The PDK used here is ASAP7 with modified .lib files: the timing, capacitance and power values were changed, while the .lef, .gds and wire RC files are unchanged. All results below are for the modified .lib, and differ from what the original PDK gives.

===== config.mk =====
export PLATFORM = asap7
export DESIGN_NAME = reorder_buffer_flat
export DESIGN_NICKNAME = d
export VERILOG_FILES = /design/src/rtl/reorder_buffer_if.sv /design/src/rtl/reorder_buffer.sv /design/src/flat_wrapper.sv
export SDC_FILE = /design/constraint.sdc
export NUM_CORES = 1
export LEC_CHECK = 0
export BUFFER_PORTS_ARGS = -buffer_cell BUFx2_ASAP7_75t_R
export CAP_MARGIN = 5
export CORE_ASPECT_RATIO = 0.8
export CORE_MARGIN = 1
export CORE_UTILIZATION = 55
export CORNER = TC
export DETAILED_ROUTE_END_ITERATION = 10
export PLACE_DENSITY = 0.78
export SLEW_MARGIN = 10
export SYNTH_ARGS = -nofsm -noshare
export SYNTH_HDL_FRONTEND = slang
export SYNTH_SLANG_ARGS = --single-unit
export TC_NLDM_LIB_FILES = /design/modified/asap7sc7p5t_AO_RVT_TT_nldm_211120.lib /design/modified/asap7sc7p5t_INVBUF_RVT_TT_nldm_220122.lib /design/modified/asap7sc7p5t_OA_RVT_TT_nldm_211120.lib /design/modified/asap7sc7p5t_SIMPLE_RVT_TT_nldm_211120.lib /design/modified/asap7sc7p5t_SEQ_RVT_TT_nldm_220123.lib

===== constraint.sdc =====
# times in ps, capacitances in fF
create_clock -name clk -period 387 [get_ports clk]
set_input_delay 77.4 -clock clk [delete_from_list [all_inputs] [get_ports clk]]
set_output_delay 77.4 -clock clk [all_outputs]
set_load 1 [all_outputs]

===== src/rtl/reorder_buffer_if.sv =====
`default_nettype none
// +--------------------------------------------------------------------------+
// | reorder_buffer_if: issue, CDB, operand query, commit and flush signals    |
// | between the out-of-order core and the reorder buffer.                     |
// | Revision: 1.0                                                             |
// +--------------------------------------------------------------------------+
interface reorder_buffer_if #(
   parameter int ROB_AW = 4,
   parameter int DATA_W = 32,
   parameter int REG_W  = 5
);
   logic              issue_valid;
   logic [REG_W-1:0]  issue_rd;
   logic              issue_is_branch;
   logic              issue_ready;
   logic [ROB_AW-1:0] issue_tag;

   logic              cdb_valid;
   logic [ROB_AW-1:0] cdb_tag;
   logic [DATA_W-1:0] cdb_value;
   logic              cdb_mispredict;
   logic [DATA_W-1:0] cdb_target;

   logic [ROB_AW-1:0] q1_tag;
   logic              q1_ready;
   logic [DATA_W-1:0] q1_value;
   logic [ROB_AW-1:0] q2_tag;
   logic              q2_ready;
   logic [DATA_W-1:0] q2_value;

   logic              commit_valid;
   logic [ROB_AW-1:0] commit_tag;
   logic [REG_W-1:0]  updated_index;
   logic [DATA_W-1:0] updated_value;
   logic              jump_wrong;
   logic [DATA_W-1:0] jump_target;

   modport master (
      output issue_valid, issue_rd, issue_is_branch,
      input  issue_ready, issue_tag,
      output cdb_valid, cdb_tag, cdb_value, cdb_mispredict, cdb_target,
      output q1_tag, q2_tag,
      input  q1_ready, q1_value, q2_ready, q2_value,
      input  commit_valid, commit_tag, updated_index, updated_value,
      input  jump_wrong, jump_target
   );

   modport slave (
      input  issue_valid, issue_rd, issue_is_branch,
      output issue_ready, issue_tag,
      input  cdb_valid, cdb_tag, cdb_value, cdb_mispredict, cdb_target,
      input  q1_tag, q2_tag,
      output q1_ready, q1_value, q2_ready, q2_value,
      output commit_valid, commit_tag, updated_index, updated_value,
      output jump_wrong, jump_target
   );
endinterface
`default_nettype wire


===== src/rtl/reorder_buffer.sv =====
`default_nettype none
// +--------------------------------------------------------------------------+
// | reorder_buffer: circular in-order-retire buffer with CDB capture, operand |
// | look-up and mispredict flush. Optional macro ROB_BYPASS_EN forwards CDB.  |
// | Revision: 1.0                                                             |
// +--------------------------------------------------------------------------+
module reorder_buffer #(
   parameter int ROB_DEPTH = 16,
   parameter int ROB_AW    = 4,
   parameter int DATA_W    = 32,
   parameter int REG_W     = 5
) (
   input  wire logic        clk,
   input  wire logic        rst,
   input  wire logic        rdy,
   reorder_buffer_if.slave  bus
);
   localparam logic [ROB_AW:0] c_depth = (ROB_AW+1)'(ROB_DEPTH);

   logic              r_busy       [ROB_DEPTH];
   logic              r_ready      [ROB_DEPTH];
   logic [REG_W-1:0]  r_rd         [ROB_DEPTH];
   logic [DATA_W-1:0] r_value      [ROB_DEPTH];
   logic              r_is_branch  [ROB_DEPTH];
   logic              r_mispredict [ROB_DEPTH];
   logic [DATA_W-1:0] r_target     [ROB_DEPTH];

   logic [ROB_AW-1:0] r_head, r_tail;
   logic [ROB_AW:0]   r_count;
   logic              r_flush_pending;

   logic              r_commit_valid, r_jump_wrong;
   logic [ROB_AW-1:0] r_commit_tag;
   logic [REG_W-1:0]  r_updated_index;
   logic [DATA_W-1:0] r_updated_value, r_jump_target;

   logic              w_issue, w_cdb_wr, w_head_rdy, w_commit, w_jump, w_commit_mis;
   logic [DATA_W-1:0] w_commit_value, w_commit_target;

   assign bus.issue_ready   = (r_count < c_depth) && !r_flush_pending;
   assign bus.issue_tag     = r_tail;
   assign bus.commit_valid  = r_commit_valid;
   assign bus.commit_tag    = r_commit_tag;
   assign bus.updated_index = r_updated_index;
   assign bus.updated_value = r_updated_value;
   assign bus.jump_wrong    = r_jump_wrong;
   assign bus.jump_target   = r_jump_target;

   always_comb begin
      w_issue         = rdy && bus.issue_valid && bus.issue_ready;
      w_cdb_wr        = rdy && bus.cdb_valid && r_busy[bus.cdb_tag] && !r_flush_pending;
      w_commit_value  = r_value[r_head];
      w_commit_mis    = r_mispredict[r_head];
      w_commit_target = r_target[r_head];
`ifdef ROB_BYPASS_EN
      // A head entry completing this cycle retires straight from the CDB.
      w_head_rdy = r_ready[r_head] ||
                   (bus.cdb_valid && bus.cdb_tag == r_head && r_busy[r_head]);
      if (!r_ready[r_head]) begin
         w_commit_value  = bus.cdb_value;
         w_commit_mis    = bus.cdb_mispredict;
         w_commit_target = bus.cdb_target;
      end
`else
      w_head_rdy = r_ready[r_head];
`endif
      w_commit = rdy && !r_flush_pending && (r_count != '0) && w_head_rdy;
      w_jump   = w_commit && r_is_branch[r_head] && w_commit_mis;
   end

   always_comb begin
      bus.q1_ready = r_busy[bus.q1_tag] && r_ready[bus.q1_tag];
      bus.q1_value = r_value[bus.q1_tag];
      bus.q2_ready = r_busy[bus.q2_tag] && r_ready[bus.q2_tag];
      bus.q2_value = r_value[bus.q2_tag];
`ifdef ROB_BYPASS_EN
      if (bus.cdb_valid && bus.cdb_tag == bus.q1_tag && r_busy[bus.q1_tag]) begin
         bus.q1_ready = 1'b1;
         bus.q1_value = bus.cdb_value;
      end
      if (bus.cdb_valid && bus.cdb_tag == bus.q2_tag && r_busy[bus.q2_tag]) begin
         bus.q2_ready = 1'b1;
         bus.q2_value = bus.cdb_value;
      end
`endif
   end

   always_ff @(posedge clk or negedge rst) begin
      if (!rst) begin
         r_head          <= '0;
         r_tail          <= '0;
         r_count         <= '0;
         r_flush_pending <= 1'b0;
         r_commit_valid  <= 1'b0;
         r_commit_tag    <= '0;
         r_updated_index <= '0;
         r_updated_value <= '0;
         r_jump_wrong    <= 1'b0;
         r_jump_target   <= '0;
         for (int i = 0; i < ROB_DEPTH; i++) begin
            r_busy[i]  <= 1'b0;
            r_ready[i] <= 1'b0;
         end
      end else if (!rdy) begin
         r_commit_valid <= 1'b0;
         r_jump_wrong   <= 1'b0;
      end else if (r_flush_pending) begin
         for (int i = 0; i < ROB_DEPTH; i++) r_busy[i] <= 1'b0;
         r_head          <= '0;
         r_tail          <= '0;
         r_count         <= '0;
         r_flush_pending <= 1'b0;
         r_commit_valid  <= 1'b0;
         r_jump_wrong    <= 1'b0;
      end else begin
         r_commit_valid <= w_commit;
         r_jump_wrong   <= w_jump;
         if (w_cdb_wr) r_ready[bus.cdb_tag] <= 1'b1;
         if (w_commit) begin
            r_busy[r_head]  <= 1'b0;
            r_head          <= r_head + ROB_AW'(1);
            r_commit_tag    <= r_head;
            r_updated_index <= r_rd[r_head];
            r_updated_value <= w_commit_value;
         end
         if (w_jump) begin
            r_jump_target   <= w_commit_target;
            r_flush_pending <= 1'b1;
         end
         // A full buffer never issues, so tail cannot collide with head here.
         if (w_issue) begin
            r_busy[r_tail]  <= 1'b1;
            r_ready[r_tail] <= 1'b0;
            r_tail          <= r_tail + ROB_AW'(1);
         end
         r_count <= r_count + (ROB_AW+1)'(w_issue) - (ROB_AW+1)'(w_commit);
      end
   end

   always_ff @(posedge clk) begin
      if (w_issue) begin
         r_rd[r_tail]         <= bus.issue_rd;
         r_is_branch[r_tail]  <= bus.issue_is_branch;
         r_mispredict[r_tail] <= 1'b0;
      end
      if (w_cdb_wr) begin
         r_value[bus.cdb_tag]      <= bus.cdb_value;
         r_mispredict[bus.cdb_tag] <= bus.cdb_mispredict;
         r_target[bus.cdb_tag]     <= bus.cdb_target;
      end
   end
endmodule
`default_nettype wire


===== src/flat_wrapper.sv =====
// flat-port wrapper written by rule: the top's interface ports become plain ports
module reorder_buffer_flat 
#(
   parameter int ROB_DEPTH = 16,
   parameter int ROB_AW    = 4,
   parameter int DATA_W    = 32,
   parameter int REG_W     = 5
)
  (clk, rst, rdy, bus_issue_valid, bus_issue_rd, bus_issue_is_branch, bus_issue_ready, bus_issue_tag, bus_cdb_valid, bus_cdb_tag, bus_cdb_value, bus_cdb_mispredict, bus_cdb_target, bus_q1_tag, bus_q2_tag, bus_q1_ready, bus_q1_value, bus_q2_ready, bus_q2_value, bus_commit_valid, bus_commit_tag, bus_updated_index, bus_updated_value, bus_jump_wrong, bus_jump_target);
  reorder_buffer_if #(.ROB_AW(ROB_AW), .DATA_W(DATA_W), .REG_W(REG_W)) bus_i ();
  input  wire logic clk;
  input  wire logic rst;
  input  wire logic rdy;
  input wire logic [$bits(bus_i.issue_valid)-1:0] bus_issue_valid;
  input wire logic [$bits(bus_i.issue_rd)-1:0] bus_issue_rd;
  input wire logic [$bits(bus_i.issue_is_branch)-1:0] bus_issue_is_branch;
  output wire logic [$bits(bus_i.issue_ready)-1:0] bus_issue_ready;
  output wire logic [$bits(bus_i.issue_tag)-1:0] bus_issue_tag;
  input wire logic [$bits(bus_i.cdb_valid)-1:0] bus_cdb_valid;
  input wire logic [$bits(bus_i.cdb_tag)-1:0] bus_cdb_tag;
  input wire logic [$bits(bus_i.cdb_value)-1:0] bus_cdb_value;
  input wire logic [$bits(bus_i.cdb_mispredict)-1:0] bus_cdb_mispredict;
  input wire logic [$bits(bus_i.cdb_target)-1:0] bus_cdb_target;
  input wire logic [$bits(bus_i.q1_tag)-1:0] bus_q1_tag;
  input wire logic [$bits(bus_i.q2_tag)-1:0] bus_q2_tag;
  output wire logic [$bits(bus_i.q1_ready)-1:0] bus_q1_ready;
  output wire logic [$bits(bus_i.q1_value)-1:0] bus_q1_value;
  output wire logic [$bits(bus_i.q2_ready)-1:0] bus_q2_ready;
  output wire logic [$bits(bus_i.q2_value)-1:0] bus_q2_value;
  output wire logic [$bits(bus_i.commit_valid)-1:0] bus_commit_valid;
  output wire logic [$bits(bus_i.commit_tag)-1:0] bus_commit_tag;
  output wire logic [$bits(bus_i.updated_index)-1:0] bus_updated_index;
  output wire logic [$bits(bus_i.updated_value)-1:0] bus_updated_value;
  output wire logic [$bits(bus_i.jump_wrong)-1:0] bus_jump_wrong;
  output wire logic [$bits(bus_i.jump_target)-1:0] bus_jump_target;
  assign bus_i.issue_valid = bus_issue_valid;
  assign bus_i.issue_rd = bus_issue_rd;
  assign bus_i.issue_is_branch = bus_issue_is_branch;
  assign bus_issue_ready = bus_i.issue_ready;
  assign bus_issue_tag = bus_i.issue_tag;
  assign bus_i.cdb_valid = bus_cdb_valid;
  assign bus_i.cdb_tag = bus_cdb_tag;
  assign bus_i.cdb_value = bus_cdb_value;
  assign bus_i.cdb_mispredict = bus_cdb_mispredict;
  assign bus_i.cdb_target = bus_cdb_target;
  assign bus_i.q1_tag = bus_q1_tag;
  assign bus_i.q2_tag = bus_q2_tag;
  assign bus_q1_ready = bus_i.q1_ready;
  assign bus_q1_value = bus_i.q1_value;
  assign bus_q2_ready = bus_i.q2_ready;
  assign bus_q2_value = bus_i.q2_value;
  assign bus_commit_valid = bus_i.commit_valid;
  assign bus_commit_tag = bus_i.commit_tag;
  assign bus_updated_index = bus_i.updated_index;
  assign bus_updated_value = bus_i.updated_value;
  assign bus_jump_wrong = bus_i.jump_wrong;
  assign bus_jump_target = bus_i.jump_target;
  reorder_buffer #(.ROB_DEPTH(ROB_DEPTH), .ROB_AW(ROB_AW), .DATA_W(DATA_W), .REG_W(REG_W)) u_core (.clk(clk), .rst(rst), .rdy(rdy), .bus(bus_i));
endmodule

===== asap7_excerpts/config.mk =====
# From asap7/config.mk (excerpt)
# The design's config.mk overrides what is set with ?=.
export DONT_USE_CELLS          = *x1p*_ASAP7* *xp*_ASAP7*
export DONT_USE_CELLS          += SDF* ICG*
export IO_PLACER_H             ?= M4
export IO_PLACER_V             ?= M5
export PLACE_DENSITY ?= 0.60
export MIN_ROUTING_LAYER       ?= M2
export MIN_CLK_ROUTING_LAYER   ?= M4
export MAX_ROUTING_LAYER       ?= M7

===== asap7_excerpts/tech.lef =====
# From asap7/lef/asap7_tech_1x_201209.lef (excerpt)
LAYER M2
  TYPE ROUTING ;
  DIRECTION HORIZONTAL ;
  WIDTH 0.018 ;
  PITCH 0.045 0.036 ;
END M2
LAYER M3
  TYPE ROUTING ;
  DIRECTION VERTICAL ;
  PITCH 0.036 ;
  WIDTH 0.018 ;
END M3
LAYER M4
  TYPE ROUTING ;
  DIRECTION HORIZONTAL ;
  PITCH 0.048 ;
  WIDTH 0.024 ;
END M4
LAYER M5
  TYPE ROUTING ;
  DIRECTION VERTICAL ;
  PITCH 0.048 ;
  WIDTH 0.024 ;
END M5
LAYER M6
  TYPE ROUTING ;
  DIRECTION HORIZONTAL ;
  PITCH 0.064 ;
  WIDTH 0.032 ;
END M6
LAYER M7
  TYPE ROUTING ;
  DIRECTION VERTICAL ;
  PITCH 0.064 ;
  WIDTH 0.032 ;
  TYPE ROUTING ;
  DIRECTION VERTICAL ;
END M7
# From asap7/lef/asap7sc7p5t_28_R_1x_220121a.lef (excerpt)
SITE asap7sc7p5t
  CLASS CORE ;
  SIZE 0.054 BY 0.270 ;
END asap7sc7p5t

===== asap7_excerpts/setRC.tcl =====
# From asap7/setRC.tcl (excerpt)
# Resistance in kohm and capacitance in fF, per um of wire. Final timing uses extracted values instead.
set_layer_rc -layer M2 -resistance 4.62311E-02 -capacitance 1.84542E-01
set_layer_rc -layer M3 -resistance 3.63251E-02 -capacitance 1.53955E-01
set_layer_rc -layer M4 -resistance 2.03083E-02 -capacitance 1.89434E-01
set_layer_rc -layer M5 -resistance 1.93005E-02 -capacitance 1.71593E-01
set_layer_rc -layer M6 -resistance 1.18619E-02 -capacitance 1.76146E-01
set_layer_rc -layer M7 -resistance 1.25311E-02 -capacitance 1.47030E-01
set_wire_rc -signal -resistance 3.23151E-02 -capacitance 1.73323E-01
set_wire_rc -clock -resistance 5.13971E-02 -capacitance 1.44549E-01

===== asap7_excerpts/modified/cells.lib =====
/* Modified .lib (not the original ASAP7 values) */
/* An excerpt, not the whole library; the values are the modified ones that the flow read. It holds,
   for a selection of cell families, the type with the most instances after synthesis of run 1. Some
   cells of the worst setup path after synthesis of run 1 are included. Some of that path's arcs
   have their delay table, with only the index points near the path's slews and loads. Where several
   tables fit an arc's edges, the slowest sets its delay; tables that set no delay on this path are
   left out. The other tables are samples, cut to their first index points. Units and nominal
   conditions, the same in each file, are given once. Everything else is left out. */
/* /design/modified/asap7sc7p5t_AO_RVT_TT_nldm_211120.lib (modified) */
library (asap7sc7p5t_AO_RVT_TT_nldm_211120) {
  delay_model : table_lookup;
  capacitive_load_unit (1,ff);
  leakage_power_unit : "1pW";
  time_unit : "1ps";
  voltage_unit : "1V";
  input_threshold_pct_fall : 50;
  input_threshold_pct_rise : 50;
  nom_voltage : 0.7;
  output_threshold_pct_fall : 50;
  output_threshold_pct_rise : 50;
  slew_lower_threshold_pct_fall : 10;
  slew_lower_threshold_pct_rise : 10;
  slew_upper_threshold_pct_fall : 90;
  slew_upper_threshold_pct_rise : 90;
  lu_table_template (delay_template_7x7_x1) {
    variable_1 : input_net_transition;
    variable_2 : total_output_net_capacitance;
  }
  power_lut_template (power_template_7x7_x1) {
    variable_1 : input_transition_time;
    variable_2 : total_output_net_capacitance;
  }
  cell (AO21x1_ASAP7_75t_R) {
    area : 0.08748;
    leakage_power () {
      value : 64.3065;
    }
    pin (Y) {
      direction : output;
      function : "(A1 * A2) + (B)";
      timing () {
        related_pin : "B";
        timing_sense : positive_unate;
        timing_type : combinational;
        when : "(!A1 * A2)";
        cell_fall (delay_template_7x7_x1) {
          index_1 ("5, 10, 20");
          index_2 ("0.72, 1.44, 2.88");
          values ( \
            "25.1801, 28.8721, 35.2448", \
            "26.6907, 30.383, 36.7518", \
            "29.7871, 33.4548, 39.8342" \
          );
        }
      }
      internal_power () {
        related_pin : "B";
        when : "(!A1 * !A2)";
        rise_power (power_template_7x7_x1) {
          index_1 ("5, 10, 20");
          index_2 ("0.72, 1.44");
          values ( \
            "0.0636754, 0.0662294", \
            "0.0610546, 0.0634643", \
            "0.0584867, 0.0605176" \
          );
        }
      }
    }
    pin (A1) {
      direction : input;
      capacitance : 0.428139;
      rise_capacitance : 0.428139;
      fall_capacitance : 0.421559;
    }
    pin (A2) {
      direction : input;
      capacitance : 0.438915;
      rise_capacitance : 0.438915;
      fall_capacitance : 0.4386;
    }
    pin (B) {
      direction : input;
      capacitance : 0.439467;
      rise_capacitance : 0.434673;
      fall_capacitance : 0.439467;
    }
  }
}
/* /design/modified/asap7sc7p5t_INVBUF_RVT_TT_nldm_220122.lib (modified) */
library (asap7sc7p5t_INVBUF_RVT_TT_nldm_211120) {
  lu_table_template (delay_template_7x7_x1) {
    variable_1 : input_net_transition;
    variable_2 : total_output_net_capacitance;
  }
  cell (BUFx12f_ASAP7_75t_R) {
    area : 0.26244;
    pin (Y) {
      direction : output;
      function : "A";
      timing () {
        related_pin : "A";
        timing_sense : positive_unate;
        timing_type : combinational;
        cell_rise (delay_template_7x7_x1) {
          index_1 ("20, 40, 80");
          index_2 ("5.76, 11.52, 23.04");
          values ( \
            "15.7513, 17.7587, 21.2724", \
            "19.5484, 21.6079, 25.1926", \
            "24.7673, 26.9127, 30.5244" \
          );
        }
      }
    }
    pin (A) {
      direction : input;
      capacitance : 1.75716;
      rise_capacitance : 1.75716;
      fall_capacitance : 1.75606;
    }
  }
  cell (BUFx2_ASAP7_75t_R) {
    area : 0.0729;
    leakage_power () {
      value : 91.4054;
    }
    pin (Y) {
      direction : output;
      function : "A";
    }
    pin (A) {
      direction : input;
      capacitance : 0.400709;
      rise_capacitance : 0.400709;
      fall_capacitance : 0.400672;
    }
  }
  cell (INVx1_ASAP7_75t_R) {
    area : 0.04374;
    leakage_power () {
      value : 35.2996;
    }
    pin (Y) {
      direction : output;
      function : "!A";
      timing () {
        related_pin : "A";
        timing_sense : negative_unate;
        timing_type : combinational;
        cell_fall (delay_template_7x7_x1) {
          index_1 ("5, 10, 20");
          index_2 ("0.72, 1.44");
          values ( \
            "4.92425, 6.8849", \
            "6.32468, 8.33087", \
            "8.287, 10.9669" \
          );
        }
      }
    }
    pin (A) {
      direction : input;
      capacitance : 0.508341;
      rise_capacitance : 0.508341;
      fall_capacitance : 0.508111;
    }
  }
}
/* /design/modified/asap7sc7p5t_OA_RVT_TT_nldm_211120.lib (modified) */
library (asap7sc7p5t_OA_RVT_TT_nldm_211120) {
  lu_table_template (delay_template_7x7_x1) {
    variable_1 : input_net_transition;
    variable_2 : total_output_net_capacitance;
  }
  power_lut_template (power_template_7x7_x1) {
    variable_1 : input_transition_time;
    variable_2 : total_output_net_capacitance;
  }
  cell (OA211x2_ASAP7_75t_R) {
    area : 0.11664;
    leakage_power () {
      value : 93.4831;
    }
    pin (Y) {
      direction : output;
      function : "(A1 * B * C) + (A2 * B * C)";
      timing () {
        related_pin : "C";
        timing_sense : positive_unate;
        timing_type : combinational;
        when : "(A1 * A2 * B)";
        cell_fall (delay_template_7x7_x1) {
          index_1 ("5, 10");
          index_2 ("1.44, 2.88");
          values ( \
            "42.5567, 47.2198", \
            "44.4451, 49.1354" \
          );
        }
      }
      internal_power () {
        related_pin : "C";
        when : "(!A1 * A2 * B)";
        rise_power (power_template_7x7_x1) {
          index_1 ("5, 10, 20");
          index_2 ("1.44, 2.88");
          values ( \
            "0.11312, 0.116835", \
            "0.111935, 0.115734", \
            "0.111091, 0.114599" \
          );
        }
      }
    }
    pin (A1) {
      direction : input;
      capacitance : 0.336783;
      rise_capacitance : 0.333355;
      fall_capacitance : 0.336783;
    }
    pin (A2) {
      direction : input;
      capacitance : 0.356667;
      rise_capacitance : 0.356489;
      fall_capacitance : 0.356667;
    }
    pin (B) {
      direction : input;
      capacitance : 0.27173;
      rise_capacitance : 0.27173;
      fall_capacitance : 0.267409;
    }
    pin (C) {
      direction : input;
      capacitance : 0.279073;
      rise_capacitance : 0.279073;
      fall_capacitance : 0.273141;
    }
  }
}
/* /design/modified/asap7sc7p5t_SIMPLE_RVT_TT_nldm_211120.lib (modified) */
library (asap7sc7p5t_SIMPLE_RVT_TT_nldm_211120) {
  lu_table_template (delay_template_7x7_x1) {
    variable_1 : input_net_transition;
    variable_2 : total_output_net_capacitance;
  }
  cell (AND2x2_ASAP7_75t_R) {
    area : 0.08748;
    leakage_power () {
      value : 88.3737;
    }
    pin (Y) {
      direction : output;
      function : "(A * B)";
    }
    pin (A) {
      direction : input;
      capacitance : 0.343161;
      rise_capacitance : 0.343161;
      fall_capacitance : 0.333773;
    }
    pin (B) {
      direction : input;
      capacitance : 0.373689;
      rise_capacitance : 0.373478;
      fall_capacitance : 0.373689;
    }
  }
  cell (AND4x2_ASAP7_75t_R) {
    area : 0.11664;
    pin (Y) {
      direction : output;
      function : "(A * B * C * D)";
      timing () {
        related_pin : "D";
        timing_sense : positive_unate;
        timing_type : combinational;
        cell_fall (delay_template_7x7_x1) {
          index_1 ("10, 20");
          index_2 ("1.44, 2.88, 5.76");
          values ( \
            "13.3316, 15.3166, 18.7533", \
            "15.8055, 17.789, 21.2178" \
          );
        }
      }
    }
    pin (A) {
      direction : input;
      capacitance : 0.421812;
      rise_capacitance : 0.421125;
      fall_capacitance : 0.421812;
    }
    pin (B) {
      direction : input;
      capacitance : 0.39132;
      rise_capacitance : 0.39132;
      fall_capacitance : 0.383558;
    }
    pin (C) {
      direction : input;
      capacitance : 0.389565;
      rise_capacitance : 0.389565;
      fall_capacitance : 0.380868;
    }
    pin (D) {
      direction : input;
      capacitance : 0.401729;
      rise_capacitance : 0.401729;
      fall_capacitance : 0.392721;
    }
  }
  cell (FAx1_ASAP7_75t_R) {
    area : 0.20412;
    leakage_power () {
      value : 82.7537;
    }
    pin (CON) {
      direction : output;
      function : "(!A * !B) + (!A * !CI) + (!B * !CI)";
      timing () {
        related_pin : "B";
        timing_sense : negative_unate;
        timing_type : combinational;
        when : "(!A * CI)";
        cell_rise (delay_template_7x7_x1) {
          index_1 ("20, 40");
          index_2 ("1.44, 2.88");
          values ( \
            "38.5122, 52.6821", \
            "46.3622, 60.5342" \
          );
        }
      }
    }
    pin (SN) {
      direction : output;
      function : "(A * B * !CI) + (A * !B * CI) + (!A * B * CI) + (!A * !B * !CI)";
    }
    pin (A) {
      direction : input;
      capacitance : 1.82696;
      rise_capacitance : 1.82329;
      fall_capacitance : 1.82696;
    }
    pin (B) {
      direction : input;
      capacitance : 1.99671;
      rise_capacitance : 1.99586;
      fall_capacitance : 1.99671;
    }
    pin (CI) {
      direction : input;
      capacitance : 1.49446;
      rise_capacitance : 1.4923;
      fall_capacitance : 1.49446;
    }
  }
  cell (NAND2x1_ASAP7_75t_R) {
    area : 0.08748;
    leakage_power () {
      value : 52.9166;
    }
    pin (Y) {
      direction : output;
      function : "(!A) + (!B)";
      timing () {
        related_pin : "B";
        timing_sense : negative_unate;
        timing_type : combinational;
        cell_rise (delay_template_7x7_x1) {
          index_1 ("10, 20");
          index_2 ("1.44, 2.88");
          values ( \
            "13.9587, 20.1848", \
            "17.7867, 24.0106" \
          );
        }
      }
    }
    pin (A) {
      direction : input;
      capacitance : 0.722834;
      rise_capacitance : 0.722834;
      fall_capacitance : 0.696399;
    }
    pin (B) {
      direction : input;
      capacitance : 0.722942;
      rise_capacitance : 0.721855;
      fall_capacitance : 0.722942;
    }
  }
  cell (NOR2x1_ASAP7_75t_R) {
    area : 0.08748;
    leakage_power () {
      value : 33.6457;
    }
    pin (Y) {
      direction : output;
      function : "(!A * !B)";
    }
    pin (A) {
      direction : input;
      capacitance : 0.841142;
      rise_capacitance : 0.809544;
      fall_capacitance : 0.841142;
    }
    pin (B) {
      direction : input;
      capacitance : 0.854431;
      rise_capacitance : 0.854431;
      fall_capacitance : 0.852356;
    }
  }
  cell (NOR2x2_ASAP7_75t_R) {
    area : 0.1458;
    pin (Y) {
      direction : output;
      function : "(!A * !B)";
      timing () {
        related_pin : "A";
        timing_sense : negative_unate;
        timing_type : combinational;
        cell_rise (delay_template_7x7_x1) {
          index_1 ("10, 20");
          index_2 ("1.44, 2.88");
          values ( \
            "9.07348, 11.4882", \
            "11.0467, 13.7438" \
          );
        }
      }
    }
    pin (A) {
      direction : input;
      capacitance : 1.62186;
      rise_capacitance : 1.56462;
      fall_capacitance : 1.62186;
    }
    pin (B) {
      direction : input;
      capacitance : 1.7227;
      rise_capacitance : 1.7227;
      fall_capacitance : 1.71656;
    }
  }
  cell (OR3x1_ASAP7_75t_R) {
    area : 0.08748;
    leakage_power () {
      value : 37.5389;
    }
    pin (Y) {
      direction : output;
      function : "(A) + (B) + (C)";
      timing () {
        related_pin : "C";
        timing_sense : positive_unate;
        timing_type : combinational;
        cell_fall (delay_template_7x7_x1) {
          index_1 ("10, 20");
          index_2 ("0.72, 1.44, 2.88, 5.76");
          values ( \
            "25.8759, 29.077, 34.3727, 43.5063", \
            "27.7346, 30.9313, 36.2051, 45.3686" \
          );
        }
      }
    }
    pin (A) {
      direction : input;
      capacitance : 0.443632;
      rise_capacitance : 0.443632;
      fall_capacitance : 0.442059;
    }
    pin (B) {
      direction : input;
      capacitance : 0.414797;
      rise_capacitance : 0.406307;
      fall_capacitance : 0.414797;
    }
    pin (C) {
      direction : input;
      capacitance : 0.415011;
      rise_capacitance : 0.40573;
      fall_capacitance : 0.415011;
    }
  }
  cell (TIEHIx1_ASAP7_75t_R) {
    area : 0.04374;
    leakage_power () {
      value : 0.508563;
    }
    pin (H) {
      direction : output;
      function : "1";
    }
  }
  cell (XNOR2x2_ASAP7_75t_R) {
    area : 0.16038;
    leakage_power () {
      value : 87.5187;
    }
    pin (Y) {
      direction : output;
      function : "(A * B) + (!A * !B)";
      timing () {
        related_pin : "B";
        timing_sense : negative_unate;
        timing_type : combinational;
        when : "!A";
        cell_fall (delay_template_7x7_x1) {
          index_1 ("40, 80");
          index_2 ("1.44, 2.88");
          values ( \
            "42.5834, 46.2598", \
            "48.269, 51.9188" \
          );
        }
      }
    }
    pin (A) {
      direction : input;
      capacitance : 0.924022;
      rise_capacitance : 0.919973;
      fall_capacitance : 0.924022;
    }
    pin (B) {
      direction : input;
      capacitance : 0.893331;
      rise_capacitance : 0.893331;
      fall_capacitance : 0.793982;
    }
  }
}
/* /design/modified/asap7sc7p5t_SEQ_RVT_TT_nldm_220123.lib (modified) */
library (asap7sc7p5t_SEQ_RVT_TT_nldm_220123) {
  lu_table_template (delay_template_7x7) {
    variable_1 : input_net_transition;
    variable_2 : total_output_net_capacitance;
  }
  power_lut_template (passive_power_template_7x1) {
    variable_1 : input_transition_time;
  }
  cell (DFFASRHQNx1_ASAP7_75t_R) {
    area : 0.37908;
    pin (QN) {
      direction : output;
      function : "IQN";
      timing () {
        related_pin : "CLK";
        timing_sense : non_unate;
        timing_type : rising_edge;
        cell_rise (delay_template_7x7) {
          index_1 ("5, 10");
          index_2 ("1.44, 2.88, 5.76");
          values ( \
            "70.5907, 81.252, 98.8859", \
            "72.7445, 83.413, 101.048" \
          );
        }
      }
    }
    pin (CLK) {
      direction : input;
      capacitance : 0.342545;
      rise_capacitance : 0.342545;
      fall_capacitance : 0.341211;
    }
    pin (D) {
      direction : input;
      capacitance : 0.415642;
      rise_capacitance : 0.415642;
      fall_capacitance : 0.413479;
    }
    pin (RESETN) {
      direction : input;
      capacitance : 0.547445;
      rise_capacitance : 0.547445;
      fall_capacitance : 0.54562;
    }
    pin (SETN) {
      direction : input;
      capacitance : 0.798793;
      rise_capacitance : 0.797158;
      fall_capacitance : 0.798793;
    }
    ff (IQN,IQNN) {
      clear : "!SETN";
      clocked_on : "CLK";
      next_state : "!D";
      preset : "!RESETN";
    }
  }
  cell (DFFHQNx1_ASAP7_75t_R) {
    area : 0.2916;
    leakage_power () {
      value : 124.058;
    }
    pin (QN) {
      direction : output;
      function : "IQN";
    }
    pin (CLK) {
      direction : input;
      capacitance : 0.351305;
      rise_capacitance : 0.351106;
      fall_capacitance : 0.351305;
      internal_power () {
        when : "(!D * !QN)";
        fall_power (passive_power_template_7x1) {
          index_1 ("5, 10");
          values ( \
            "0.413163, 0.410692" \
          );
        }
      }
    }
    pin (D) {
      direction : input;
      capacitance : 0.413528;
      rise_capacitance : 0.413528;
      fall_capacitance : 0.411222;
    }
    ff (IQN,IQNN) {
      clocked_on : "CLK";
      next_state : "!D";
    }
  }
}

(results with the modified .lib)
Use of the excerpt's cells after synthesis of run 1
Cells by type: AO21x1 (count 1402, area of all instances 122.647 µm²); BUFx2 (count 1252, area of all instances 91.271 µm²); DFFHQNx1 (count 1136, area of all instances 331.258 µm²); NAND2x1 (count 1113, area of all instances 97.365 µm²); OA211x2 (count 1010, area of all instances 117.806 µm²); INVx1 (count 731, area of all instances 31.974 µm²); NOR2x1 (count 715, area of all instances 62.548 µm²); OR3x1 (count 398, area of all instances 34.817 µm²); AND2x2 (count 213, area of all instances 18.633 µm²); DFFASRHQNx1 (count 121, area of all instances 45.869 µm²); BUFx12f (count 11, area of all instances 2.887 µm²); FAx1 (count 1, area of all instances 0.204 µm²); XNOR2x2 (count 1, area of all instances 0.160 µm²); NOR2x2 (count 1, area of all instances 0.146 µm²); AND4x2 (count 1, area of all instances 0.117 µm²); TIEHIx1 (count 1, area of all instances 0.044 µm²); types not in the excerpt (23) (count 1010, area of all instances 102.395 µm²); all cells (count 9117, area of all instances 1060.141 µm²).

Slew, load and delay along the worst setup path after synthesis of run 1
OpenSTA, ideal clock, no wires.

Kind: register to register. Launch clock arrival: 0.0 ps.

Arcs: DFFASRHQNx1 (arc CLK to QN, transitions rise to rise, input slew 0.0 ps, load 2.23 fF, arc delay 74.3 ps); BUFx12f (arc A to Y, transitions rise to rise, input slew 41.8 ps, load 8.43 fF, arc delay 20.7 ps); NAND2x1 (arc B to Y, transitions rise to fall, input slew 9.8 ps, load 0.27 fF, arc delay 7.2 ps); OA211x2 (arc C to Y, transitions fall to fall, input slew 9.7 ps, load 0.42 fF, arc delay 41.0 ps); OR3x1 (arc C to Y, transitions fall to fall, input slew 13.9 ps, load 1.49 fF, arc delay 30.0 ps); AND4x2 (arc D to Y, transitions fall to fall, input slew 15.3 ps, load 4.26 fF, arc delay 18.3 ps); NOR2x2 (arc A to Y, transitions fall to rise, input slew 12.1 ps, load 2.86 fF, arc delay 11.9 ps); INVx1 (arc A to Y, transitions rise to fall, input slew 14.8 ps, load 0.87 fF, arc delay 7.8 ps); BUFx2 (arc A to Y, transitions fall to fall, input slew 8.1 ps, load 4.88 fF, arc delay 20.5 ps); NAND2x1 (arc B to Y, transitions fall to rise, input slew 16.2 ps, load 2.23 fF, arc delay 19.8 ps); AOI21x1 (arc A2 to Y, transitions rise to fall, input slew 28.5 ps, load 2.00 fF, arc delay 20.1 ps); FAx1 (arc B to CON, transitions fall to rise, input slew 24.8 ps, load 1.69 fF, arc delay 42.9 ps); XNOR2x2 (arc B to Y, transitions rise to fall, input slew 65.2 ps, load 1.24 fF, arc delay 45.6 ps); AND3x1 (arc C to Y, transitions fall to fall, input slew 11.9 ps, load 0.38 fF, arc delay 10.9 ps); OA21x2 (arc A1 to Y, transitions fall to fall, input slew 4.1 ps, load 0.44 fF, arc delay 24.4 ps); AO21x1 (arc B to Y, transitions fall to fall, input slew 9.2 ps, load 0.41 fF, arc delay 24.9 ps).

Arrival time: 420.1 ps. Data required time: 376.1 ps. Setup slack: -44.0 ps.

(results with the modified .lib)
==> impl_metrics.json, run 1 <==
{
  "status": "finished, violations left",
  "violations_in_the_final_reports": "negative setup slack",
  "critPathRequiredTime_ps": 310,
  "globalplace.congestion": 0.606,
  "grtUsageTotal": 0.156,
  "dr_total_vias": 82217,
  "max_slew.worst_pin.slew_ps": 241,
  "cts_root_buf": "BUFx16f_ASAP7_75t_R",
  "m3_wirelength_from_detailed_routing_mm": 13.2,
  "grt_first_pass_wirelength_mm": 41.2,
  "timing_worst_setup_path_type": "flip-flop to primary output",
  "unrepaired_setup_endpoints_after_global_routing": "yes",
  "maximum_number_of_pins_on_one_net_before_global_route_repair": 142,
  "ys_ff_latch": 1257,
  "cts.sink_count": 1257,
  "hold_path_class": "primary input to async pin",
  "number_of_cts_inserted_buffers": 77,
  "routed_wire_length_per_instance_um": 3.08,
  "synth-adder-area-share": 0.000193,
  "totalWireLength_mm": 28.6,
  "final_hold_viol_count": 0,
  "power_density_over_the_cells_mw_per_mm2": 12700,
  "worstPathMaxFanout": 2,
  "finalCoreUtilization": 0.576,
  "vdd.ir_drop.worst_mv": 9.32,
  "timing.hold.ws_ps": 13.1,
  "detail_route.iter0.violations": 2231,
  "final_layout_size_suffix_gt1_frac": 0.327,
  "core.rowCount": 145,
  "rr_worst_depth": 15,
  "placement.setup.worst_slack_ps": -22.2,
  "remaining_drc_errors": 0,
  "setup_total_negative_slack_ps": -726,
  "detail_route.first_pass.iterations": 6,
  "synth_cells": 9117,
  "netlist_area_mm2": 0.00106,
  "rrSetupSlack_ps": -13,
  "detailedPlacementHpwl_mm": 17.9,
  "multi_input_comb_area_um2": 549,
  "synthesis.yosys.warnings": 1,
  "n_antenna_cell": 0,
  "ctsLongestPathBuffers": 3,
  "initial_utilization": 0.552,
  "seqCellArea_um2": 377,
  "die_w_um": 51.1,
  "area.growth.synth_to_final_pct": 4.25,
  "cts_tree": "built",
  "worst_setup_startpoint": "u_core.r_value[9][17]$_DFFE_PP_",
  "m4_wirelength_mm": 5.47,
  "top_level_ports": 234,
  "fmax_ghz": 2.42,
  "synth_area_per_inst_um2": 0.116,
  "combinational_family_with_the_most_area_after_synthesis": "compound AO/OA/AOI/OAI gates",
  "yosys.area_share.simple": 0.224,
  "clk_latency_ps": 72,
  "gr-total-overflow": 0,
  "synth_xor_xnor_area_share": 0.000151,
  "final_period_minus_worst_setup_slack_ps": 414,
  "arrival_time_of_data_at_the_critical_path_endpoint_ps": 337,
  "finalMaxSlewViolations": 0,
  "final.period_utilization": 1.07,
  "cp-end-kind": "primary output",
  "port_buffers": 233,
  "cts.htree.levels": 3,
  "maxCapViolations": 0,
  "design.die.area_mm2": 0.00211,
  "setup_ws_ps": -26.9,
  "reg2reg_from": "u_core.r_head[1]$_DFFE_PN0P_",
  "post-place-cells": 8925,
  "cp-start-kind": "flip-flop",
  "dpl_cell_area_mm2": 0.00104,
  "synth_compound_area_frac": 0.292,
  "clk_pin_slew_ps": 11,
  "die_h_um": 41.3,
  "core_area_mm2": 0.00192,
  "nets": 8951,
  "seq_area_frac_synth": 0.356,
  "final-setup-viol-count": 69,
  "route.top_layer_used": "M7",
  "final_cell_area_mm2": 0.00111,
  "drt-vias-per-instance": 8.85,
  "vias_in_the_first_global_route": 70265,
  "finClkSkew_ps": 8.34,
  "m2_wire_length_mm": 9.16,
  "postRouteAntennaNets": 0,
  "synth.lib_cells_used.distinct": 39,
  "rr_endpoint": "u_core.r_count[2]$_DFFE_PN0P_",
  "power_leakage_nw": 574,
  "nFillCells": 9372,
  "post-layout-total-power_mw": 14.0,
  "final_instance_count_without_filler_cells": 9288,
  "max_slew_margin": 0.248
}
## layout make-up
cell class / count / area share
well taps: 363 / 0.00958
tie cells: 121 / 0.00479
clock inverters: 27 / 0.00400
flip-flops and latches: 1257 / 0.341
repair buffers: 898 / 0.0810
multi-input cells: 5775 / 0.496
inverters: 732 / 0.0291
clock buffers: 115 / 0.0339
## worst max-delay path: stages, from the launching register on
cell	delay, ps
DFFHQNx1_ASAP7_75t_R	69
BUFx3_ASAP7_75t_R	19
NAND2x1_ASAP7_75t_R	8
OA211x2_ASAP7_75t_R	40
OR3x1_ASAP7_75t_R	25
OA211x2_ASAP7_75t_R	39
AO21x1_ASAP7_75t_R	32
BUFx6f_ASAP7_75t_R	17
BUFx6f_ASAP7_75t_R	13
## routing by layer
| layer | vias up | GRT usage |
|---|---|---|
| M2 | 43987 | 0.377 |
| M6 | 10 | 0.00196 |
| M1 | 29501 | - |
| M4 | 739 | 0.0549 |
| M5 | 36 | 0.0248 |
| M3 | 7944 | 0.303 |
| M7 | - | 0.000942 |
## placed cells by master (no fill, tap or decap), types with 209 or more instances in the layout
cell type,instances
OA211x2_ASAP7_75t_R,1010
NOR2x1_ASAP7_75t_R,715
BUFx3_ASAP7_75t_R,532
AND2x2_ASAP7_75t_R,209
OA21x2_ASAP7_75t_R,577
NAND2x1_ASAP7_75t_R,1108
OR3x1_ASAP7_75t_R,397
DFFHQNx1_ASAP7_75t_R,1136
AO21x1_ASAP7_75t_R,1375
INVx1_ASAP7_75t_R,726
## power breakdown
part           leakage, nW  switching [mW]  internal (mW)  total (mW)
combinational          382            3.05           3.08        6.13
sequential             149           0.767           4.37        5.13
clock                 42.8            1.22           1.54        2.76
## how the worst max path moves through the flow
stage	depth (start not counted)	slack (ps)	to
after floorplan	15	-28	u_core.r_count[2]$_DFFE_PN0P_
after global placement	9	-24	bus_q1_value[17]
after detailed placement	9	-22	bus_q1_value[17]
after CTS	8	-36	bus_q2_value[17]
after global routing	8	-37	bus_q2_value[17]
final	8	-27	bus_q2_value[17]
## synthesized netlist by cell type (all sizes together)
| master | count | share of area |
|---|---|---|
| OR4 | 6 | 0.00058 |
| OA211 | 1010 | 0.11 |
| DFFHQN | 1136 | 0.31 |
| NOR3 | 2 | 0.00030 |
| OR2 | 37 | 0.0031 |
| BUF | 1352 | 0.097 |
| AOI211 | 1 | 0.00017 |
| OAI22 | 2 | 0.00028 |
| AO22 | 1 | 0.00012 |
| OA21 | 577 | 0.056 |
| FA | 1 | 0.00019 |
| INV | 732 | 0.030 |
| NAND3 | 1 | 0.00015 |
| AND4 | 40 | 0.0039 |
| AO32 | 2 | 0.00022 |
| NAND2 | 1114 | 0.092 |
| AO221 | 11 | 0.0015 |
| TIEHI | 1 | 0.000041 |
| OR5 | 12 | 0.0013 |
| NOR2 | 716 | 0.059 |
| AOI21 | 51 | 0.0056 |
| AND5 | 2 | 0.00022 |
| OR3 | 398 | 0.033 |
| AO21 | 1403 | 0.12 |
| DFFASRHQN | 121 | 0.043 |
| AND3 | 158 | 0.013 |
| AND2 | 213 | 0.018 |
| XNOR2 | 1 | 0.00015 |
| OAI21 | 16 | 0.0018 |
## registers in the layout (all words and copies together), names as in the netlist
| name | cells |
|---|---|
| u_core.bus.jump_target | 32 |
| u_core.bus.issue_tag | 4 |
| u_core.r_value | 512 |
| u_core.r_count | 5 |
| u_core.r_rd | 80 |
| u_core.bus.updated_value | 32 |
| u_core.r_flush_pending | 1 |
| u_core.bus.commit_valid | 1 |
| u_core.r_mispredict | 16 |
| u_core.r_is_branch | 16 |
| u_core.r_head | 4 |
| u_core.r_target | 512 |
| u_core.r_busy | 16 |
| u_core.bus.jump_wrong | 1 |
| u_core.bus.commit_tag | 4 |
| u_core.bus.updated_index | 5 |
| u_core.r_ready | 16 |
## cells by family after synthesis
logic type                 Yosys count
AOI/OAI and AO/OA                 3074
xor gates and xnor gates             1
and+or+nand+nor                   2699
adders and majority gates            1
DFF                               1257
other                                1
buffers and inverters             2084
## what timing repair did
| action | 4_1_cts | 5_1_grt |
|---|---|---|
| setup buffers | 159 | 58 |
| endpoints found under the hold margin | 12 | 0 |
| pin swaps | 62 | 53 |
| cloned | 2 | 6 |
| resized for setup | 101 | 49 |
| hold buffers | 1 | 0 |
| setup endpoints to repair | 70 | 127 |
Power figures use the tool's default switching activity.
==> inputs of run 2 (changes only) <==
ABC_AREA = 1   (was not set)
CAP_MARGIN = not set   (was 5)
(results with the modified .lib)
==> impl_metrics.json, run 2 <==
{
  "synth_cells": 8649,
  "synth-adder-area-share": 0.000197,
  "arrival_time_of_data_at_the_critical_path_endpoint_ps": 428,
  "die_h_um": 40.8,
  "detail_route.iter0.violations": 1595,
  "die_w_um": 50.5,
  "globalplace.congestion": 0.600,
  "final_hold_viol_count": 0,
  "routed_wire_length_per_instance_um": 2.86,
  "final_layout_size_suffix_gt1_frac": 0.149,
  "synth_area_per_inst_um2": 0.120,
  "nFillCells": 9539,
  "vias_in_the_first_global_route": 66698,
  "critPathRequiredTime_ps": 429,
  "gr-total-overflow": 0,
  "top_regs": "u_core.r_target (512), u_core.r_value (512), u_core.r_rd (80)",
  "postRouteAntennaNets": 0,
  "commonest_non_fill_non_tap_cells_in_the_layout": "1374 x INVx1_ASAP7_75t_R, 1214 x AO21x1_ASAP7_75t_R, 1136 x DFFHQNx1_ASAP7_75t_R",
  "dr_total_vias": 75976,
  "layout_commonest_cell": "INVx1_ASAP7_75t_R",
  "cp-start-kind": "flip-flop",
  "synthesis.yosys.warnings": 1,
  "initial_utilization": 0.553,
  "detail_route.first_pass.iterations": 7,
  "cts_tree": "built",
  "port_buffers": 233,
  "grtUsageTotal": 0.147,
  "cts_root_buf": "BUFx16f_ASAP7_75t_R",
  "synth.lib_cells_used.distinct": 37,
  "max_slew.worst_pin.slew_ps": 178,
  "synth.largest_area_cell": "DFFHQNx1_ASAP7_75t_R",
  "final_period_minus_worst_setup_slack_ps": 386,
  "totalWireLength_mm": 25.8,
  "status": "complete, no violations",
  "power_leakage_nw": 559,
  "ys.flop_type": "DFFHQNx1_ASAP7_75t_R",
  "rrSetupSlack_ps": 1,
  "top_level_ports": 234,
  "synth_xor_xnor_area_share": 0.000465,
  "synth_commonest_cells": "1380 x INVx1_ASAP7_75t_R, 1214 x AO21x1_ASAP7_75t_R, 1136 x DFFHQNx1_ASAP7_75t_R",
  "clk_latency_ps": 71,
  "netlist_area_mm2": 0.00103,
  "cts.sink_count": 1257,
  "timing_worst_setup_path_type": "flip-flop to flip-flop",
  "final-setup-viol-count": 0,
  "ys_ff_latch": 1257,
  "finalMaxSlewViolations": 0,
  "yosys.area_share.simple": 0.179,
  "maximum_number_of_pins_on_one_net_before_global_route_repair": 76,
  "synth_async_sr_flop_share": 0.0963,
  "synth_most_common_cell": "INVx1_ASAP7_75t_R",
  "rr_endpoint": "u_core.bus.jump_target[31]$_DFFE_PN0P_",
  "finClkSkew_ps": 7.48,
  "vdd.ir_drop.worst_mv": 7.73,
  "core.rowCount": 143,
  "remaining_drc_errors": 0,
  "final.period_utilization": 0.997,
  "design.die.area_mm2": 0.00206,
  "seq_area_frac_synth": 0.364,
  "unrepaired_setup_endpoints_after_global_routing": "yes",
  "core_area_mm2": 0.00187,
  "timing.hold.ws_ps": 13.2,
  "rr_worst_depth": 8,
  "worst_setup_startpoint": "u_core.r_head[1]$_DFFE_PN0P_",
  "synth_largest_type_area_fraction": 0.320,
  "maxCapViolations": 0,
  "detailedPlacementHpwl_mm": 16.8,
  "combinational_family_with_the_most_area_after_synthesis": "compound AO/OA/AOI/OAI gates",
  "cts.htree.levels": 3,
  "nets": 8690,
  "area.growth.synth_to_final_pct": 3.77,
  "power_density_over_the_cells_mw_per_mm2": 11200,
  "synth_compound_area_frac": 0.328,
  "post-layout-total-power_mw": 12.0,
  "cp-end-kind": "flip-flop",
  "n_antenna_cell": 0,
  "ctsLongestPathBuffers": 3,
  "number_of_cts_inserted_buffers": 76,
  "reg2reg_from": "u_core.r_head[1]$_DFFE_PN0P_",
  "drt-vias-per-instance": 8.42,
  "clk_pin_slew_ps": 11,
  "worstPathMaxFanout": 72,
  "max_slew_margin": 0.443,
  "grt_first_pass_wirelength_mm": 38.3,
  "fmax_ghz": 2.59,
  "ys_top_cells_by_area": "DFFHQNx1_ASAP7_75t_R 32%, OAI21x1_ASAP7_75t_R 12%, AO21x1_ASAP7_75t_R 10%",
  "hold_path_class": "primary input to async pin",
  "critical_path.endpoint": "u_core.bus.jump_target[31]$_DFFE_PN0P_"
}
run 2: cell types whose count changed in the layout (fill, tap and decap cells not counted), moves of 231 or more:
cell / delta
OAI21x1_ASAP7_75t_R: +1042
OA211x2_ASAP7_75t_R: -1008
INVx1_ASAP7_75t_R: +648
AO22x1_ASAP7_75t_R: +563
NOR2x1_ASAP7_75t_R: -486
BUFx3_ASAP7_75t_R: -315
OA21x2_ASAP7_75t_R: -273
OR3x1_ASAP7_75t_R: -270
AND3x1_ASAP7_75t_R: +231
run 2: timing repair:
item,4_1_cts,5_1_grt
hold buffers,1,0
resized for setup,0,2
endpoints found under the hold margin,7,0
endpoints found under the setup margin,3,15
setup buffers,6,12
pin swaps,2,2
run 2: per-stage QoR:
stage	setup slack [ps]	cell area (um2)	std cells	TNS, ps	utilization
after floorplan	19.1	1040	8769	0	-
after global placement	17.2	1030	8862	0	0.552
final	1.20	1070	9019	0	0.574
after global routing	-1.00	1070	9019	-1.00	0.574
after detailed placement	18.0	1030	8862	0	0.552
after CTS	1.00	1070	9007	0	0.574
run 2: critical path, stage by stage, from the launching register on:
cell and delay, ps:
DFFASRHQNx1_ASAP7_75t_R 69, BUFx6f_ASAP7_75t_R 21, AND2x4_ASAP7_75t_R 32, BUFx6f_ASAP7_75t_R 47, AO22x1_ASAP7_75t_R 47, OA21x2_ASAP7_75t_R 25, OR3x1_ASAP7_75t_R 16, AOI21x1_ASAP7_75t_R 14
AOI21x1_ASAP7_75t_R 22
run 2: kinds of logic (layout without fill, tap and decap cells):
family / Yosys count / in the layout
other: 1 / 121
and+or+nand+nor: 2006 / 2006
AOI/OAI and AO/OA: 3175 / 3175
xor gates and xnor gates: 3 / 3
adders and majority gates: 1 / 1
buffers and inverters: 2206 / 2098
DFF: 1257 / 1257
run 2: routing by layer:
layer | part of all wire | vias to the layer above | wire length (um) | GRT usage
M7 | 0 | - | 0 | 0
M6 | 0.00035 | 0 | 9 | 0
M5 | 0.031 | 6 | 807 | 0.0281
M4 | 0.16 | 630 | 4080 | 0.0428
M3 | 0.47 | 6258 | 12200 | 0.293
M2 | 0.34 | 41095 | 8710 | 0.352
M1 | - | 27987 | - | -
run 2: cell type report:
type | instances | area [um2] | area share
Tap cell | 358 | 10.4 | 0.00972
Sequential cell | 1257 | 377 | 0.351
Clock inverter | 31 | 3.44 | 0.00320
Timing Repair Buffer | 576 | 54.8 | 0.0510
Inverter | 1384 | 60.8 | 0.0566
Clock buffer | 107 | 36.3 | 0.0338
Multi-Input combinational cell | 5185 | 526 | 0.489
Tie cell | 121 | 5.29 | 0.00493
run 2: where the power goes:
group	leakage (nW)	internal, mW	switching (mW)
clock	40.8	1.49	1.17
combinational	372	1.84	2.25
sequential	146	4.33	0.888
total	559	7.67	4.31
run 2: worst min-delay path by stage:
stage	slack (ps)	endpoint
after floorplan	51	u_core.bus.commit_tag[0]$_DFFE_PN0P_
after global placement	60	u_core.r_target[12][21]$_DFFE_PP_
after detailed placement	60	u_core.r_target[6][19]$_DFFE_PP_
after CTS	5	u_core.bus.updated_value[23]$_DFFE_PN0P_
after global routing	10	u_core.bus.updated_value[23]$_DFFE_PN0P_
final	13	u_core.bus.updated_value[23]$_DFFE_PN0P_
==> inputs of run 3 (changes only) <==
CORE_UTILIZATION = 57   (was 55)
PLACE_DENSITY = 0.8   (was 0.78)
(results with the modified .lib)
==> impl_metrics.json, run 3 (synthesized netlist as in run 2, its figures left out) <==
{
  "gr-total-overflow": 0,
  "internal_power_mw": 7.76,
  "switching_share": 0.360,
  "area.growth.synth_to_final_pct": 4.01,
  "port_buffers": 233,
  "die_h_um": 40.1,
  "max_slew.worst_pin.slew_ps": 182,
  "detail_route.iter0.violations": 1727,
  "cp-end-kind": "flip-flop",
  "drt-vias-per-instance": 8.44,
  "routed_wire_length_per_instance_um": 2.87,
  "top_level_ports": 234,
  "cts_tree": "built",
  "remaining_drc_errors": 0,
  "finalCoreUtilization": 0.598,
  "layout_commonest_cell": "INVx1_ASAP7_75t_R",
  "status": "complete, no violations",
  "detail_route.first_pass.iterations": 7,
  "detailedPlacementHpwl_mm": 16.9,
  "final_cell_area_mm2": 0.00108,
  "ctsLongestPathBuffers": 3,
  "dpl_cell_area_mm2": 0.00103,
  "globalplace.congestion": 0.591,
  "critPathRequiredTime_ps": 446,
  "grtUsageTotal": 0.151,
  "power_leakage_nw": 561,
  "finClkSkew_ps": 8.14,
  "top_regs": "u_core.r_target (512), u_core.r_value (512), u_core.r_rd (80)",
  "dr_total_vias": 76065,
  "unrepaired_setup_endpoints_after_global_routing": "yes",
  "final_instance_count_without_filler_cells": 9013,
  "totalWireLength_mm": 25.9,
  "final.period_utilization": 0.996,
  "vias_in_the_first_global_route": 66837,
  "initial_utilization": 0.575,
  "maxCapViolations": 0,
  "grt_first_pass_wirelength_mm": 38.2,
  "vdd.ir_drop.worst_mv": 7.20,
  "power_density_over_the_cells_mw_per_mm2": 11300,
  "final_hold_viol_count": 0,
  "final_period_minus_worst_setup_slack_ps": 386,
  "number_of_cts_inserted_buffers": 77,
  "nets": 8689,
  "design.die.area_mm2": 0.00199,
  "clk_pin_slew_ps": 12,
  "core_area_mm2": 0.00180,
  "die_w_um": 49.6,
  "core.rowCount": 140,
  "worstPathMaxFanout": 61,
  "hold_path_class": "primary input to async pin",
  "cts_root_buf": "BUFx16f_ASAP7_75t_R",
  "maximum_number_of_pins_on_one_net_before_global_route_repair": 76,
  "final_layout_size_suffix_gt1_frac": 0.149,
  "commonest_non_fill_non_tap_cells_in_the_layout": "1374 x INVx1_ASAP7_75t_R, 1214 x AO21x1_ASAP7_75t_R, 1136 x DFFHQNx1_ASAP7_75t_R",
  "power.clock.fraction": 0.228,
  "power.combinational.fraction": 0.341,
  "power_switching_mw": 4.37,
  "clk_latency_ps": 72,
  "max_slew_margin": 0.432,
  "post-place-cells": 8850,
  "final-setup-viol-count": 0,
  "arrival_time_of_data_at_the_critical_path_endpoint_ps": 445,
  "cts.sink_count": 1257,
  "postRouteAntennaNets": 0,
  "power_frac_seq": 0.431,
  "fmax_ghz": 2.59,
  "timing_worst_setup_path_type": "flip-flop to flip-flop",
  "n_antenna_cell": 0,
  "cp-start-kind": "flip-flop",
  "finalMaxSlewViolations": 0,
  "cts.htree.levels": 3
}
## run 3: cell count changes in the layout (fill, tap and decap cells not counted), moves of 3 or more
cell and change:
INVx3_ASAP7_75t_R -4, BUFx6f_ASAP7_75t_R +10, BUFx24_ASAP7_75t_R +3, BUFx3_ASAP7_75t_R -15
INVx2_ASAP7_75t_R +4, BUFx16f_ASAP7_75t_R +3, BUFx2_ASAP7_75t_R -4, INVx4_ASAP7_75t_R +3
## run 3: what timing repair did
action | 4_1_cts | 5_1_grt
setup buffers | 9 | 12
endpoints found under the hold margin | 11 | 0
pin swaps | 0 | 3
resized for setup | 0 | 2
hold buffers | 1 | 0
cloned | 0 | 1
endpoints found under the setup margin | 5 | 17
## run 3: cell type report
type / instances / area, um2
Clock inverter: 34 / 3.85
Tap cell: 351 / 10.2
Tie cell: 121 / 5.29
Clock buffer: 107 / 38.3
Sequential cell: 1257 / 377
Inverter: 1384 / 60.8
Fill cell: 8985 / 722
Multi-Input combinational cell: 5186 / 526
Timing Repair Buffer: 573 / 55.1
## run 3: power by group through the flow
stage	Clock, mW	Sequential, mW	Combinational, mW
global route	2.87	5.30	4.38
finish	2.77	5.23	4.14
detailed placement	0	5.28	4.04
global placement	0	5.26	3.97
floorplan	0	5.12	3.29
CTS	2.76	5.22	4.07
## run 3: path summary, 6_finish.rpt
check	start	to	slack (ps)	cells after the start
min in group clk	bus_cdb_mispredict	u_core.r_mispredict[0]$_SDFFCE_PN0P_	39	4
max reg2reg	u_core.r_head[0]$_DFFE_PN0P_	u_core.bus.updated_value[24]$_DFFE_PN0P_	1	9
min	rst	u_core.bus.updated_value[17]$_DFFE_PN0P_	10	2
min reg2reg	u_core.r_target[12][29]$_DFFE_PP_	u_core.r_target[12][29]$_DFFE_PP_	60	1
max	u_core.r_head[0]$_DFFE_PN0P_	u_core.bus.updated_value[24]$_DFFE_PN0P_	1	9
max in group asynchronous	rst	u_core.bus.jump_target[24]$_DFFE_PN0P_	271	3
## run 3: stage by stage
step	TNS (ps)	hold WS, ps	setup slack (ps)	power, mW
finish	0	9.68	1.44	12.1
global route	-25.1	4.79	-4.85	12.6
CTS	0	1.87	0.749	12.1
detailed placement	0	60.3	8.43	9.33
global placement	0	59.7	13.1	9.23
floorplan	0	50.9	19.1	8.40
## run 3: critical path, stage by stage (launching register included)
cell                     delay (ps)
DFFASRHQNx1_ASAP7_75t_R          70
BUFx6f_ASAP7_75t_R               23
INVx2_ASAP7_75t_R                21
NOR2x2_ASAP7_75t_R               28
BUFx3_ASAP7_75t_R                28
BUFx6f_ASAP7_75t_R               22
AO22x1_ASAP7_75t_R               53
OA21x2_ASAP7_75t_R               28
OR5x1_ASAP7_75t_R                51
AND2x2_ASAP7_75t_R               17
## run 3: per-layer routing
metal	vias to the layer above	track usage	routed length, um
M7	-	0	1
M6	2	0	8
M5	12	0.0248	698
M4	609	0.0463	4330
M3	6543	0.306	12500
M2	40911	0.357	8390
M1	27988	-	-
